**src/rtl/keypad_pkg.sv**
```systemverilog
// Shared constants for the keypad key FIFO: idle key code, register window addresses and the
// STATUS word bit layout.
package keypad_pkg;

    localparam logic [7:0] KEY_NONE    = 8'h00;

    localparam logic       ADDR_DATA   = 1'b0;
    localparam logic       ADDR_STATUS = 1'b1;

    localparam int unsigned ST_NOT_EMPTY = 0;
    localparam int unsigned ST_FULL      = 1;
    localparam int unsigned ST_OVF       = 2;
    localparam int unsigned ST_COUNT_LSB = 8;

endpackage

```
**src/rtl/keypad_sync_fifo.sv**
```systemverilog
// Single-clock FIFO holding key codes: storage, wrapping pointers, fill count and flags.
// Accepts a push while full only when a pop happens in the same cycle.
module keypad_sync_fifo #(
    parameter int unsigned DEPTH = 8,
    parameter int unsigned KEY_W = 8
) (
    input  logic                     clk,
    input  logic                     rst_n,
    input  logic                     push,
    input  logic                     pop,
    input  logic [KEY_W-1:0]         wdata,
    output logic [KEY_W-1:0]         head,
    output logic [$clog2(DEPTH):0]   count,
    output logic                     full,
    output logic                     empty
);

    localparam int unsigned AW = $clog2(DEPTH);
    localparam int unsigned CW = AW + 1;

    logic [KEY_W-1:0] mem [DEPTH];
    logic [AW-1:0]    wr_ptr_q, wr_ptr_d;
    logic [AW-1:0]    rd_ptr_q, rd_ptr_d;
    logic [CW-1:0]    count_q, count_d;
    logic             do_push, do_pop;

    assign full    = (count_q == CW'(DEPTH));
    assign empty   = (count_q == '0);
    assign do_pop  = pop && !empty;
    assign do_push = push && (!full || do_pop);
    assign head    = mem[rd_ptr_q];
    assign count   = count_q;

    always_comb begin
        wr_ptr_d = wr_ptr_q;
        rd_ptr_d = rd_ptr_q;
        count_d  = count_q;
        if (do_push) wr_ptr_d = wr_ptr_q + AW'(1);
        if (do_pop)  rd_ptr_d = rd_ptr_q + AW'(1);
        case ({do_push, do_pop})
            2'b10:   count_d = count_q + CW'(1);
            2'b01:   count_d = count_q - CW'(1);
            default: count_d = count_q;
        endcase
    end

    always_ff @(posedge clk) begin
        if (!rst_n) begin
            wr_ptr_q <= '0;
            rd_ptr_q <= '0;
            count_q  <= '0;
        end else begin
            wr_ptr_q <= wr_ptr_d;
            rd_ptr_q <= rd_ptr_d;
            count_q  <= count_d;
        end
    end

    // Storage needs no reset: the count alone decides which entries are valid.
    always_ff @(posedge clk) begin
        if (do_push) mem[wr_ptr_q] <= wdata;
    end

endmodule

```
**src/rtl/keypad_key_fifo.sv**
```systemverilog
// Keypad consumer: turns new keypresses into FIFO pushes and exposes a DATA/STATUS read window.
// Define KEYPAD_KEY_FIFO_IRQ_EN to drive irq from the registered not-empty flag.
module keypad_key_fifo
    import keypad_pkg::*;
#(
    parameter int unsigned DEPTH  = 8,
    parameter int unsigned KEY_W  = 8,
    parameter int unsigned DATA_W = 32
) (
    input  logic              clk,
    input  logic              rst_n,
    input  logic [KEY_W-1:0]  key_code,
    input  logic              rd_en,
    input  logic              rd_addr,
    output logic [DATA_W-1:0] rd_data,
    output logic              irq
);

    localparam int unsigned CW = $clog2(DEPTH) + 1;

    logic [KEY_W-1:0]  key_prev_q;
    logic              ovf_q, ovf_d;
    logic [DATA_W-1:0] rd_data_q, rd_data_d;
    logic [KEY_W-1:0]  head;
    logic [CW-1:0]     count;
    logic              full, empty;
    logic              press, pop, push;
    logic [DATA_W-1:0] status_word;

    assign press = (key_code != KEY_W'(KEY_NONE)) && (key_code != key_prev_q);
    assign pop   = rd_en && (rd_addr == ADDR_DATA) && !empty;
    assign push  = press && (!full || pop);

    keypad_sync_fifo #(
        .DEPTH (DEPTH),
        .KEY_W (KEY_W)
    ) u_fifo (
        .clk   (clk),
        .rst_n (rst_n),
        .push  (push),
        .pop   (pop),
        .wdata (key_code),
        .head  (head),
        .count (count),
        .full  (full),
        .empty (empty)
    );

    always_comb begin
        status_word                          = '0;
        status_word[ST_NOT_EMPTY]            = !empty;
        status_word[ST_FULL]                 = full;
        status_word[ST_OVF]                  = ovf_q;
        status_word[ST_COUNT_LSB +: CW]      = count;
    end

    always_comb begin
        ovf_d     = ovf_q;
        rd_data_d = rd_data_q;
        if (rd_en) begin
            if (rd_addr == ADDR_STATUS) begin
                rd_data_d = status_word;
                ovf_d     = 1'b0;
            end else begin
                rd_data_d = empty ? '0 : {{(DATA_W-KEY_W){1'b0}}, head};
            end
        end
        // A drop in the same cycle as a STATUS read must not be lost.
        if (press && full && !pop) ovf_d = 1'b1;
    end

    always_ff @(posedge clk) begin
        if (!rst_n) begin
            key_prev_q <= '0;
            ovf_q      <= 1'b0;
            rd_data_q  <= '0;
        end else begin
            key_prev_q <= key_code;
            ovf_q      <= ovf_d;
            rd_data_q  <= rd_data_d;
        end
    end

    assign rd_data = rd_data_q;

`ifdef KEYPAD_KEY_FIFO_IRQ_EN
    logic irq_q;

    always_ff @(posedge clk) begin
        if (!rst_n) irq_q <= 1'b0;
        else        irq_q <= !empty;
    end

    assign irq = irq_q;
`else
    assign irq = 1'b0;
`endif

endmodule

```
**config.mk**
```make
export PLATFORM = ihp-sg13g2
export DESIGN_NAME = keypad_key_fifo
export DESIGN_NICKNAME = d
export VERILOG_FILES = /design/src/rtl/keypad_pkg.sv /design/src/rtl/keypad_sync_fifo.sv /design/src/rtl/keypad_key_fifo.sv
export SDC_FILE = /design/constraint.sdc
export NUM_CORES = 1
export LEC_CHECK = 0
export BUFFER_PORTS_ARGS = -buffer_cell sg13g2_buf_2
export CAP_MARGIN = 20
export CORE_ASPECT_RATIO = 1.1
export CORE_MARGIN = 18
export CORE_UTILIZATION = 45
export DETAILED_ROUTE_END_ITERATION = 10
export PLACE_DENSITY = 0.67
export SLEW_MARGIN = 20
export SYNTH_ARGS = -nofsm -noshare
export SYNTH_HDL_FRONTEND = slang
export SYNTH_SLANG_ARGS = --single-unit
```
**constraint.sdc**
```tcl
create_clock -name clk -period 1.27 [get_ports clk]
set_clock_uncertainty 0.1 [all_clocks]
set_input_delay 0.0635 -clock clk [delete_from_list [all_inputs] [get_ports clk]]
set_output_delay 0.0635 -clock clk [all_outputs]
set_load 0.005 [all_outputs]
```
Yosys cells after proc, flatten, opt, wreduce, memory -nomap -nowiden
Memories as Yosys holds them, arrays and structs flattened. A register that Yosys moved wholly into a read port is not among the register bits.
Cells that the tools add are included.
{"block": "word_totals", "regBits": 51, "output_inout_bits": 33, "ram_bits": 64, "elab_cells": 45, "input_bits": 12, "mem_count": 1}
{"memory": "u_fifo.mem", "words": 8, "width": 8, "rd": 1, "rd_clocked_by_memory_dff": 1, "write_ports": 1, "line_no": "keypad_sync_fifo.sv:21", "source": "logic [KEY_W-1:0] mem [DEPTH];"}
{"block": "classes", "n_eq_ne": 4, "reduce_logical": 19, "muxes": 10, "n_bitwise": 1, "add_sub_neg": 4}
{"cell": "$mux W12", "n": 1}
{"cell": "$logic_and A1 B1 Y1", "n": 8}
{"cell": "$mux W8", "n": 1}
{"cell": "$ne A8 B8 Y1", "n": 1}
{"cell": "$pmux W4 S2", "n": 1}
{"cell": "$reduce_bool A8 Y1", "n": 1}
{"cell": "$add A3 B1 Y3 const B", "n": 2}
{"cell": "$mux W3", "n": 2}
{"cell": "$reduce_bool A2 Y1", "n": 3}
{"cell": "$mux W1", "n": 5}
{"cell": "$add A4 B1 Y4 const B", "n": 1}
{"cell": "$eq A4 B4 Y1 const B", "n": 1}
{"cell": "$logic_not A4 Y1", "n": 1}
{"cell": "$sub A4 B1 Y4 const B", "n": 1}
{"cell": "$logic_not A1 Y1", "n": 3}
{"cell": "$eq A2 B1 Y1 const B", "n": 1}
{"cell": "$eq A2 B2 Y1 const B", "n": 1}
{"cell": "$logic_or A1 B1 Y1", "n": 2}
{"cell": "$reduce_and A2 Y1", "n": 1}
{"cell": "$not A1 Y1", "n": 1}

Depth between registers and ports, before layout
Gate-level depths: netlist of the first run.
{"block": "depth", "word_depth": 8, "ltp_mapped": 9, "ltp_nobuf": 5}

By module
From an unflattened synthesis of the first run, not the netlist that was laid out.
{"block": "hier_totals", "hier_cells": 360, "hier_area_um2": 8445.7}
{"module": "keypad_sync_fifo", "n_inst": 1, "area_per_inst_um2": 6593.5, "seq_area_each_um2": 3772.1, "cells_per_inst": 251}
{"module": "keypad_key_fifo", "n_inst": 1, "area_per_inst_um2": 1852.1, "seq_area_each_um2": 1028.8, "cells_per_inst": 109}

Worst setup path after synthesis of the first run
No wires, ideal clock.
{"block": "synth_path", "path_kind": "reg-to-reg", "startpoint": "reg (tool-made name)", "endpoint": "reg rd_data_q[3] (netlist: rd_data[3])", "path_buffers": 2, "setup_ns": 0.124, "synth_period_minus_slack_ns": 1.292, "path_stages_with_launch": 7, "slack_ns": -0.022, "arrival_time_ns": 1.068, "required_time_ns": 1.046, "path_cell_list": "dfrbpq_1 > buf_1 > buf_2 > mux4_1 > mux2_1 > a22oi_1 > nor2_1"}
{"element": "end signal: assignment", "line_no": "keypad_key_fifo.sv:80", "source": "rd_data_q <= rd_data_d;"}
{"element": "end: declaration", "line_no": "keypad_key_fifo.sv:23", "source": "logic [DATA_W-1:0] rd_data_q, rd_data_d;"}

Worst setup path in the final report of the first run
{"block": "layout_path", "startpoint": "reg key_prev_q[3]", "endpoint": "mem u_fifo.mem[3][4]"}
{"block": "layout_via", "elab_chain_cells": 6}
{"element": "start: declaration", "line_no": "keypad_key_fifo.sv:21", "source": "logic [KEY_W-1:0] key_prev_q;"}
{"element": "start signal: assignment", "line_no": "keypad_key_fifo.sv:78", "source": "key_prev_q <= key_code;"}
{"element": "$ne A8 B8 Y1", "line_no": "keypad_key_fifo.sv:30", "source": "assign press = (key_code != KEY_W'(KEY_NONE)) && (key_code != key_prev_q);"}
{"element": "$logic_and A1 B1 Y1", "line_no": "keypad_key_fifo.sv:30"}
{"element": "$logic_and A1 B1 Y1", "line_no": "keypad_key_fifo.sv:32", "source": "assign push = press && (!full || pop);"}
{"element": "$logic_and A1 B1 Y1", "line_no": "keypad_sync_fifo.sv:30", "source": "assign do_push = push && (!full || do_pop);"}
{"element": "$mux W1", "line_no": "keypad_sync_fifo.sv:61", "source": "if (do_push) mem[wr_ptr_q] <= wdata;"}
{"element": "$mux W1 (implied by the code)", "line_no": "keypad_sync_fifo.sv:61"}
{"element": "end: declaration", "line_no": "keypad_sync_fifo.sv:21"}
Every way passes these cells.

==> results of run 1 <==
## area by class of cell
type,count,area (sq um),area share
Sequential cell,98,4800,0.433
Multi-Input combinational cell,229,3350,0.303
Timing Repair Buffer,114,1210,0.109
Tie cell,119,864,0.0779
Clock buffer,17,749,0.0676
Clock inverter,14,76.2,0.00687
Inverter,5,27.2,0.00245
## power by group through the flow
stage          Sequential (mW)  Combinational, mW  Clock [mW]
6_report                  5.29               1.19        2.86
5_1_grt                   5.34               1.31        3.03
4_1_cts                   5.29               1.15        2.92
3_5_place_dp              5.33               1.12           0
3_3_place_gp              5.31               1.10           0
2_1_floorplan             5.23              0.876           0
## Yosys cell counts, types with 2 or more instances
library cell  instances  area (sq um)
buf_1                35           254
mux2_1               72          1310
nor2b_1               2          18.1
o21ai_1               9          81.6
nor4_2                2          43.5
buf_8                 4          94.3
nand3b_1              2          25.4
a21oi_1              14           127
buf_4                10           145
nand2_1              13          94.3
nor2_1               20           145
a221oi_1              4          58.1
a22oi_1               6          65.1
dfrbpq_1             98          4800
and4_1                2          29.0
inv_1                 5          27.2
nand2b_1              2          18.1
nor4_1                2          21.8
nand4_1               6          65.3
xnor2_1              10           145
nand3_1              19           172
and3_1                2          25.4
buf_2                 8          72.6
and2_1               16           145
xor2_1                2          29.0
mux4_1               16           610
a21o_1                3          38.1
## flip-flops by register name, indices dropped and copies added, names as in the netlist, named ones only
| register | cells |
|---|---|
| u_fifo.mem | 64 |
| rd_data | 12 |
| key_prev_q | 8 |
| u_fifo.count | 4 |
| u_fifo.rd_ptr_q | 3 |
| u_fifo.wr_ptr_q | 3 |
| ovf_q | 1 |
## critical path, stage by stage (launching register included)
cell	delay [ns]
dfrbpq_1	0.17
xnor2_1	0.11
and4_2	0.12
a221oi_1	0.15
buf_2	0.13
buf_8	0.09
nand3_1	0.16
buf_8	0.15
mux2_1	0.14
## stage by stage
stage / setup TNS, ns / area (sq um) / utilization / power (mW)
floorplan: 0 / 9600 / - / 6.11
global placement: -10.02 / 9950 / 0.523 / 6.41
detailed placement: -13.12 / 9950 / 0.523 / 6.45
CTS: -8.31 / 11000 / 0.577 / 9.37
global route: -14.23 / 11100 / 0.583 / 9.68
finish: -8.91 / 11100 / 0.583 / 9.34
## timing repair
| action | CTS | global route |
|---|---|---|
| hold endpoints to repair | 15 | 0 |
| pin swaps | 3 | 6 |
| endpoints found under the setup margin | 67 | 81 |
| hold buffers | 10 | 0 |
| setup buffers | 1 | 2 |
| resized for setup | 5 | 18 |
## path summary, 6_finish.rpt
check        cells after the start     startpoint               end  slack (ns)
max                              8  key_prev_q[3]  u_fifo.mem[3][4]       -0.17
min                              3    key_code[7]  u_fifo.mem[6][7]        0.07
max reg2reg                      8  key_prev_q[3]  u_fifo.mem[3][4]       -0.17
min reg2reg                      2    rd_data[11]       rd_data[11]        0.19
## cells in the final DEF, fill, tap and decap left out, drive strengths merged, types with 10 or more instances in the layout
cell / n
mux4: 16
nand3: 19
tielo: 21
dlygate4sd3: 10
nor2: 20
mux2: 72
a21oi: 14
inv: 19
and2: 16
buf: 121
xnor2: 10
tiehi: 98
dfrbpq: 98
nand2: 13
## metal layers
layer	share of wire	routed length (um)	GRT usage
Metal5	0	0	0
Metal3	0.42	6150	0.100
Metal2	0.56	8180	0.172
Metal4	0.011	160	0
## logic make-up (layout without fill, tap and decap cells)
kind of cell / Yosys count / after routing
muxes: 88 / 88
other: 2 / 119
xor gates and xnor gates: 12 / 12
buffers and inverters: 62 / 150
and+or+nand+nor: 93 / 93
DFF: 98 / 98
AOI/OAI and AO/OA: 36 / 36
==> flow_metrics.env, run 1 <==
export IMPL_grt_pass1_wl_mm=22.9
export IMPL_rsz0062_at_grt="true"
export IMPL_dr_pass1_iters=4
export IMPL_grt_pass1_vias=3421
export IMPL_port_buffers=23
export IMPL_clockPowerShare=0.306
export IMPL_synth_comb_area_leader="multiplexers"
export IMPL_vias_per_cell=5.43
export IMPL_fin_nets=596
export IMPL_fmax_mhz=694
export IMPL_wl_per_cell_um=24.3
export IMPL_fill_cells=953
export IMPL_hold_violations=0
export IMPL_synthCells=391
export IMPL_outcome="finished, violations left"
export IMPL_grt_max_degree=17
export IMPL_ios=45
export IMPL_synth_xor_area_frac=0.0199
export IMPL_clk_path_buf_depth=2
export IMPL_drive_gt1_frac=0.131
export IMPL_cap_violations=0
export IMPL_n_tap_cell=0
export IMPL_dp_cells=553
export IMPL_die_w_um=169
export IMPL_ys_seq_area_frac=0.550
export IMPL_drv_slew=0
export IMPL_yosysWarningCount=1
export IMPL_drtAntennaViolNets=0
export IMPL_clock_root_buffer="buf_8"
export IMPL_swShare=0.175
export IMPL_gp_congestion=0.465
export IMPL_internal_power_mw=7.70
export IMPL_core_area_sq_um=19000
export IMPL_synth_main_ff_cell="dfrbpq_1"
export IMPL_tightest_slew_ns=0.205
export IMPL_fp_dieH_um=182
export IMPL_drc=0
export IMPL_wl_mm=14.5
export IMPL_syn_to_final_growth_pct=26.9
export IMPL_diodes=0
export IMPL_cts_tree="done"
export IMPL_gr_total_overflow=0
export IMPL_synth_cell_types=34
export IMPL_setup_viol=66
export IMPL_fp_dieArea_sq_um=30800
export IMPL_end_kind="flop"
export IMPL_synth_simple_area_share=0.0993
export IMPL_fin_crit_sh=1.13
export IMPL_synth_seq_cells=98
export IMPL_vdd_ir_drop_max_uv=12900
export IMPL_netlist_area_sq_um=8740
export IMPL_worstPathMaxFanout=8
export IMPL_crit_arrival_ns=1.51
export IMPL_holdCritPathClass="input pin to flop"
export IMPL_violations="fanout limit, setup timing"
export IMPL_avgSynthCellArea_sq_um=22.3
export IMPL_instances_no_fill=596
export IMPL_path_class="flop to flop"
export IMPL_synth_compound_area_frac=0.0423
export IMPL_slew_headroom=0.918
export IMPL_start_kind="flop"
export IMPL_start_util=0.459
export IMPL_holdWs_ns=0.0724
export IMPL_clock_sinks=98
export IMPL_p_per_area_nw_per_um2=842
export IMPL_numCtsBuffers=17
export IMPL_drtIter0Drc=154
export IMPL_finalCriticalPeriod_ns=1.44
export IMPL_num_vias=3235
export IMPL_combinationalPowerShare=0.127
export IMPL_clkSlewWorstSetupHoldPaths_ns=0.03
export IMPL_hpwl_mm=10.9
export IMPL_antenna_found_initial=0
export IMPL_grt_usage=0.0660
export IMPL_clk_latency_ns=0.30
export IMPL_switching_power_mw=1.64
export IMPL_seqPwrFrac=0.567
export IMPL_cp_data_required_time_ns=1.34
export IMPL_rows=38
export IMPL_setup_ws_ns=-0.171
export IMPL_leakagePower_nw=576
export IMPL_post_place_ws_ns=-0.242
export IMPL_htree_levels=4
export IMPL_drv_fanout=1
export IMPL_synth_area_mux_share=0.219
Power figures use the tool's default switching activity.
==> run 2: changes to the inputs <==
--- a/config.mk
+++ b/config.mk
@@ -5,6 +5,7 @@
 export SDC_FILE = /design/constraint.sdc
 export NUM_CORES = 1
 export LEC_CHECK = 0
+export ABC_AREA = 1
 export BUFFER_PORTS_ARGS = -buffer_cell sg13g2_buf_2
 export CAP_MARGIN = 20
 export CORE_ASPECT_RATIO = 1.1
==> run 2 against run 1 <==
Compared with the run above:
- the flow still finishes with violations (fanout limit, setup timing)
- final area increased by 2.8%
- synthesized cell count increased by 40%
- largest cell class unchanged
- worst hold slack better by 0.053 ns
- sequential cell count unchanged
==> flow_metrics.env, run 2 <==
export IMPL_die_w_um=168
export IMPL_gp_congestion=0.478
export IMPL_yosysWarningCount=1
export IMPL_synth_comb_area_leader="simple AND/OR/NAND/NOR gates"
export IMPL_path_class="flop to flop"
export IMPL_finalPower_mw=9.32
export IMPL_gr_total_overflow=0
export IMPL_synth_seq_cells=98
export IMPL_clock_root_buffer="buf_8"
export IMPL_grt_max_degree=17
export IMPL_cts_tree="done"
export IMPL_antenna_found_initial=0
export IMPL_layout_common_cells="tiehi (98), dfrbpq_1 (97), o21ai_1 (85)"
export IMPL_cpLargestDelayFamily="simple AND/OR/NAND/NOR gates"
export IMPL_num_vias=3952
export IMPL_slew_headroom=0.888
export IMPL_grt_usage=0.0721
export IMPL_wl_mm=15.7
export IMPL_fin_setup_tns_ns=-3.38
export IMPL_vdd_ir_drop_max_uv=46700
export IMPL_cap_violations=0
export IMPL_rsz0062_at_grt="true"
export IMPL_synth_simple_area_share=0.205
export IMPL_top_register="u_fifo.mem"
export IMPL_dr_pass1_iters=4
export IMPL_crit_arrival_ns=1.48
export IMPL_setup_ws_ns=-0.145
export IMPL_leakagePower_nw=535
export IMPL_synth_xor_area_frac=0.0168
export IMPL_largest_reg_flops=64
export IMPL_ys_top_cells_by_count="dfrbpq_1 (98), nand2_1 (94), o21ai_1 (85), inv_1 (49), nand3_1 (45)"
export IMPL_syn_to_final_growth_pct=31.8
export IMPL_synth_area_leader_cell="dfrbpq_1"
export IMPL_drtIter0Drc=227
export IMPL_start_util=0.458
export IMPL_hpwl_mm=11.7
export IMPL_synth_area_leaders="dfrbpq_1 (55%), o21ai_1 (8.9%), nand2_1 (7.9%), nand3_1 (4.7%), a21oi_1 (3.6%)"
export IMPL_clk_latency_ns=0.30
export IMPL_cpPeakStageDelay_ns=0.18
export IMPL_synth_main_ff_cell="dfrbpq_1"
export IMPL_grt_pass1_wl_mm=25.0
export IMPL_critPathMostFrequentCell="nand2_1"
export IMPL_port_buffers=23
export IMPL_synthCells=547
export IMPL_worstPathMaxFanout=8
export IMPL_crit_buf_inv=3
export IMPL_tightest_slew_ns=0.282
export IMPL_p_per_area_nw_per_um2=817
export IMPL_finalCriticalPeriod_ns=1.42
export IMPL_clk_path_buf_depth=2
export IMPL_fmax_mhz=707
export IMPL_drv_fanout=1
export IMPL_drc=0
export IMPL_crit_slowest_cell="dfrbpq_1"
export IMPL_wl_per_cell_um=20.2
export IMPL_outcome="finished, violations left"
export IMPL_drtAntennaViolNets=0
export IMPL_clock_sinks=98
export IMPL_r2r_slack_ns=-0.15
export IMPL_synth_area_mux_share=0
export IMPL_dpl_cell_area_sq_um=10100
export IMPL_setup_viol=52
export IMPL_synth_compound_area_frac=0.133
export IMPL_numCtsBuffers=17
export IMPL_ios=45
export IMPL_hold_violations=0
export IMPL_synth_cell_types=24
export IMPL_layout_commonest_cell="tiehi"
export IMPL_finalCoreUtilization=0.603
export IMPL_clkSlewWorstSetupHoldPaths_ns=0.03
export IMPL_cp_data_required_time_ns=1.33
export IMPL_rows=38
export IMPL_htree_levels=4
export IMPL_design_area_sq_um=11400
export IMPL_fp_dieArea_sq_um=30500
export IMPL_violations="fanout limit, setup timing"
export IMPL_netlist_area_sq_um=8650
export IMPL_path_cells="xnor2_1 > nand2_1 > nor2_1 > nand2_1 > nand2_2 > inv_2 > nand2_2 > nor2_2 > nand3_1 > buf_4 > buf_8 > nand2_1 > o21ai_1"
export IMPL_avgSynthCellArea_sq_um=15.8
export IMPL_n_tap_cell=0
export IMPL_fin_nets=780
export IMPL_grt_pass1_vias=4002
export IMPL_ys_seq_area_frac=0.555
export IMPL_fin_crit_sh=1.11
export IMPL_holdCritPathClass="input pin to flop"
export IMPL_core_area_sq_um=18900
export IMPL_drive_gt1_frac=0.167
export IMPL_fp_dieH_um=181
export IMPL_vias_per_cell=5.07
export IMPL_drv_slew=0
export IMPL_end_kind="flop"
export IMPL_diodes=0
export IMPL_synth_top_cell_area_share=0.555
export IMPL_start_kind="flop"
export IMPL_synth_most_common_cell="dfrbpq_1"
## run 2: cell types whose count changed after synthesis, sizes merged, moves of 5 or more
cell,change
nand2,+97
o21ai,+76
nand4,-6
and2,-16
a21oi,+21
mux4,-16
nand3,+26
buf,-11
nor3,+5
nand2b,+29
inv,+48
mux2,-72
## run 2: logic make-up after synthesis
logic type | count (synthesis)
buffers and inverters | 99
flip-flops | 98
AO/OA/AOI/OAI | 125
AND/OR/NAND/NOR | 213
other | 2
XOR/XNOR | 10
## run 2: cell type report
cell class / count / area [sq um]
repair buffers: 131 / 1420
fillers: 1011 / 7490
clock inverters: 14 / 76.2
flip-flops and latches: 98 / 4800
tie cells: 119 / 864
clock buffers: 17 / 749
multi-input cells: 348 / 3180
inverters: 53 / 314
## run 2: repair_timing
| item | in CTS | in global routing |
|---|---|---|
| setup buffers | 6 | 9 |
| hold buffers | 11 | 0 |
| gates resized for setup | 19 | 30 |
| endpoints found under the setup margin | 68 | 78 |
| hold endpoints to repair | 21 | 0 |
| pin swaps | 9 | 9 |
## run 2: worst paths after layout
check | from | end | depth (start not counted)
max | key_prev_q[6] | u_fifo.mem[6][4] | 13
min | key_code[1] | u_fifo.mem[0][1] | 4
max reg2reg | key_prev_q[6] | u_fifo.mem[6][4] | 13
min reg2reg | u_fifo.rd_ptr_q[2] | flop | 1
## run 2: stage by stage
step,hold slack (ns),setup slack (ns),cells
CTS,0.112,-0.139,775
detailed placement,0.140,-0.167,727
global placement,0.134,-0.0937,727
global route,0.113,-0.291,780
finish,0.126,-0.145,780
floorplan,0.0429,-0.0662,664
## run 2: metal layers
metal / vias to the layer above / GRT usage / routed length [um]
Metal1: 2174 / - / -
Metal2: 1723 / 0.184 / 8680
Metal3: 53 / 0.111 / 6730
Metal4: 2 / 0.00193 / 303
Metal5: - / 0 / 16
## run 2: worst reg2reg max path, delay by kind of cell, from the launching register on
kind	cells	stage delay [ns]
AND/OR/NAND/NOR	8	0.56
buffers and inverters	3	0.27
flip-flops	1	0.18
XOR/XNOR	1	0.10
AO/OA/AOI/OAI	1	0.05
## run 2: power by group
part	switching, mW	internal (mW)	total [mW]
combinational	0.576	0.538	1.11
sequential	0.251	5.10	5.35
clock	0.933	1.92	2.85
==> run 3: changes to the inputs <==
--- a/config.mk
+++ b/config.mk
@@ -13,6 +13,7 @@
 export CORE_UTILIZATION = 45
 export DETAILED_ROUTE_END_ITERATION = 10
 export PLACE_DENSITY = 0.67
+export SKIP_LAST_GASP = 1
 export SLEW_MARGIN = 20
 export SYNTH_ARGS = -nofsm -noshare
 export SYNTH_HDL_FRONTEND = slang
==> run 3 against run 2 <==
Compared with the run above:
- the flow still finishes with violations (fanout limit, setup timing)
- clock power barely moved
- via count fell by 0.23%
- wire length barely moved
- global-route usage did not move
- critical endpoint unchanged
- highest routed layer unchanged
==> flow_metrics.env, run 3 (synthesized netlist as in run 2, its figures left out) <==
export IMPL_drtAntennaViolNets=0
export IMPL_worstPathMaxFanout=8
export IMPL_port_buffers=23
export IMPL_grt_pass1_wl_mm=25.0
export IMPL_vias_per_cell=5.06
export IMPL_path_class="flop to flop"
export IMPL_core_area_sq_um=18900
export IMPL_finalCoreUtilization=0.603
export IMPL_fin_setup_tns_ns=-3.44
export IMPL_fp_dieH_um=181
export IMPL_combinationalPowerShare=0.119
export IMPL_clk_path_buf_depth=2
export IMPL_seqPwrFrac=0.575
export IMPL_largest_reg_flops=64
export IMPL_cts_tree="done"
export IMPL_num_vias=3943
export IMPL_drc=0
export IMPL_drv_slew=0
export IMPL_numCtsBuffers=17
export IMPL_cap_violations=0
export IMPL_hpwl_mm=11.7
export IMPL_grt_max_degree=17
export IMPL_worstHoldEndpoint="u_fifo.mem[5][0]"
export IMPL_clockPowerShare=0.306
export IMPL_setup_viol=53
export IMPL_holdCritPathClass="input pin to flop"
export IMPL_r2r_slack_ns=-0.14
export IMPL_grt_pass1_vias=4002
export IMPL_finalCriticalPeriod_ns=1.41
export IMPL_start_util=0.458
export IMPL_rsz0062_at_grt="true"
export IMPL_fin_crit_sh=1.11
export IMPL_ios=45
export IMPL_outcome="finished, violations left"
export IMPL_wl_metal3_mm=6.73
export IMPL_fill_cells=1012
export IMPL_violations="fanout limit, setup timing"
export IMPL_diodes=0
export IMPL_metal4_wirelength_um=309
export IMPL_fin_nets=780
export IMPL_wl_metal2_mm=8.66
export IMPL_slew_headroom=0.886
export IMPL_drv_fanout=1
export IMPL_clock_root_buffer="buf_8"
export IMPL_n_tap_cell=0
export IMPL_drtIter0Drc=233
export IMPL_rr_startpoint="key_prev_q[6]"
export IMPL_rows=38
export IMPL_hold_start="key_code[0]"
export IMPL_wl_per_cell_um=20.2
export IMPL_internal_power_mw=7.55
export IMPL_hold_path_depth=4
export IMPL_r2r_end="u_fifo.mem[6][4]"
export IMPL_r2r_cells=13
export IMPL_drive_gt1_frac=0.165
export IMPL_syn_to_final_growth_pct=31.7
export IMPL_swShare=0.189
export IMPL_cp_data_required_time_ns=1.33
export IMPL_gr_total_overflow=0
export IMPL_htree_levels=4
export IMPL_fp_dieArea_sq_um=30500
export IMPL_grt_usage=0.0721
export IMPL_wl_mm=15.7
export IMPL_start_kind="flop"
export IMPL_vdd_ir_drop_max_uv=46700
export IMPL_gp_congestion=0.478
export IMPL_leakagePower_nw=536
export IMPL_switching_power_mw=1.76
export IMPL_top_register="u_fifo.mem"
export IMPL_clkSlewWorstSetupHoldPaths_ns=0.03
export IMPL_setup_ws_ns=-0.141
export IMPL_hold_violations=0
export IMPL_end_kind="flop"
export IMPL_tightest_slew_ns=0.286
export IMPL_fmax_mhz=709
export IMPL_post_place_ws_ns=-0.167
export IMPL_clk_latency_ns=0.30
export IMPL_clock_sinks=98
export IMPL_antenna_found_initial=0
export IMPL_p_per_area_nw_per_um2=818
export IMPL_crit_arrival_ns=1.47
export IMPL_layout_common_cells="tiehi (98), dfrbpq_1 (97), o21ai_1 (85)"
export IMPL_dr_pass1_iters=4
export IMPL_layout_commonest_cell="tiehi"
export IMPL_die_w_um=168
==> run 3: per-layer routing <==
metal / part of all wire / track usage / vias up
Metal5: 0.0010 / 0 / -
Metal4: 0.020 / 0.00193 / 2
Metal3: 0.43 / 0.111 / 52
Metal2: 0.55 / 0.184 / 1715
Metal1: - / - / 2174
==> run 3: power by group through the flow <==
stage          sequential (mW)  clock, mW  combinational [mW]
6_report                  5.35       2.85                1.11
5_1_grt                   5.40       3.01                1.26
4_1_cts                   5.34       2.90                1.07
3_5_place_dp              5.37          0                1.01
3_3_place_gp              5.35          0               0.987
2_1_floorplan             5.29          0               0.754
==> run 3: worst max-delay path, cell delays in order (launching register included) <==
cell,delay [ns]
dfrbpq_1,0.18
xnor2_1,0.10
nand2_1,0.04
nor2_1,0.03
nand2_1,0.04
nand2_2,0.06
inv_2,0.04
nand2_2,0.07
nor2_2,0.11
nand3_1,0.17
buf_4,0.14
buf_8,0.09
nand2_1,0.04
o21ai_1,0.05
==> run 3: cell type report <==
type	instances	area [sq um]	area share
clock buffer	17	749	0.0658
clock inverter	14	76.2	0.00669
inverter	53	314	0.0276
multi-input combinational	348	3170	0.278
sequential	98	4800	0.422
tie	119	864	0.0758
timing repair buffer	131	1420	0.124
==> run 3: stage by stage <==
stage / hold WS [ns] / instances / power (mW) / cell area, sq um
final: 0.128 / 780 / 9.31 / 11400
after global routing: 0.113 / 780 / 9.68 / 11400
after CTS: 0.112 / 775 / 9.30 / 11200
after detailed placement: 0.140 / 727 / 6.38 / 10100
after global placement: 0.134 / 727 / 6.34 / 10100
after floorplan: 0.0429 / 664 / 6.05 / 9510
==> run 3: worst max-delay path by stage <==
stage	start	to	cells past startpoint
floorplan	u_fifo.count[0]	u_fifo.mem[3][7]	15
finish	key_prev_q[6]	u_fifo.mem[6][4]	13
CTS	key_prev_q[6]	u_fifo.mem[6][4]	12
global route	key_prev_q[6]	u_fifo.mem[6][4]	12
detailed placement	key_prev_q[4]	u_fifo.mem[6][2]	12
global placement	key_prev_q[4]	u_fifo.mem[6][0]	12
==> run 3: what timing repair did <==
action                     4_1_cts  5_1_grt
gates resized for setup         19       29
setup endpoints to repair       68       78
hold buffers                    11        0
pin swaps                        9        9
setup buffers                    6        9
hold endpoints to repair        21        0
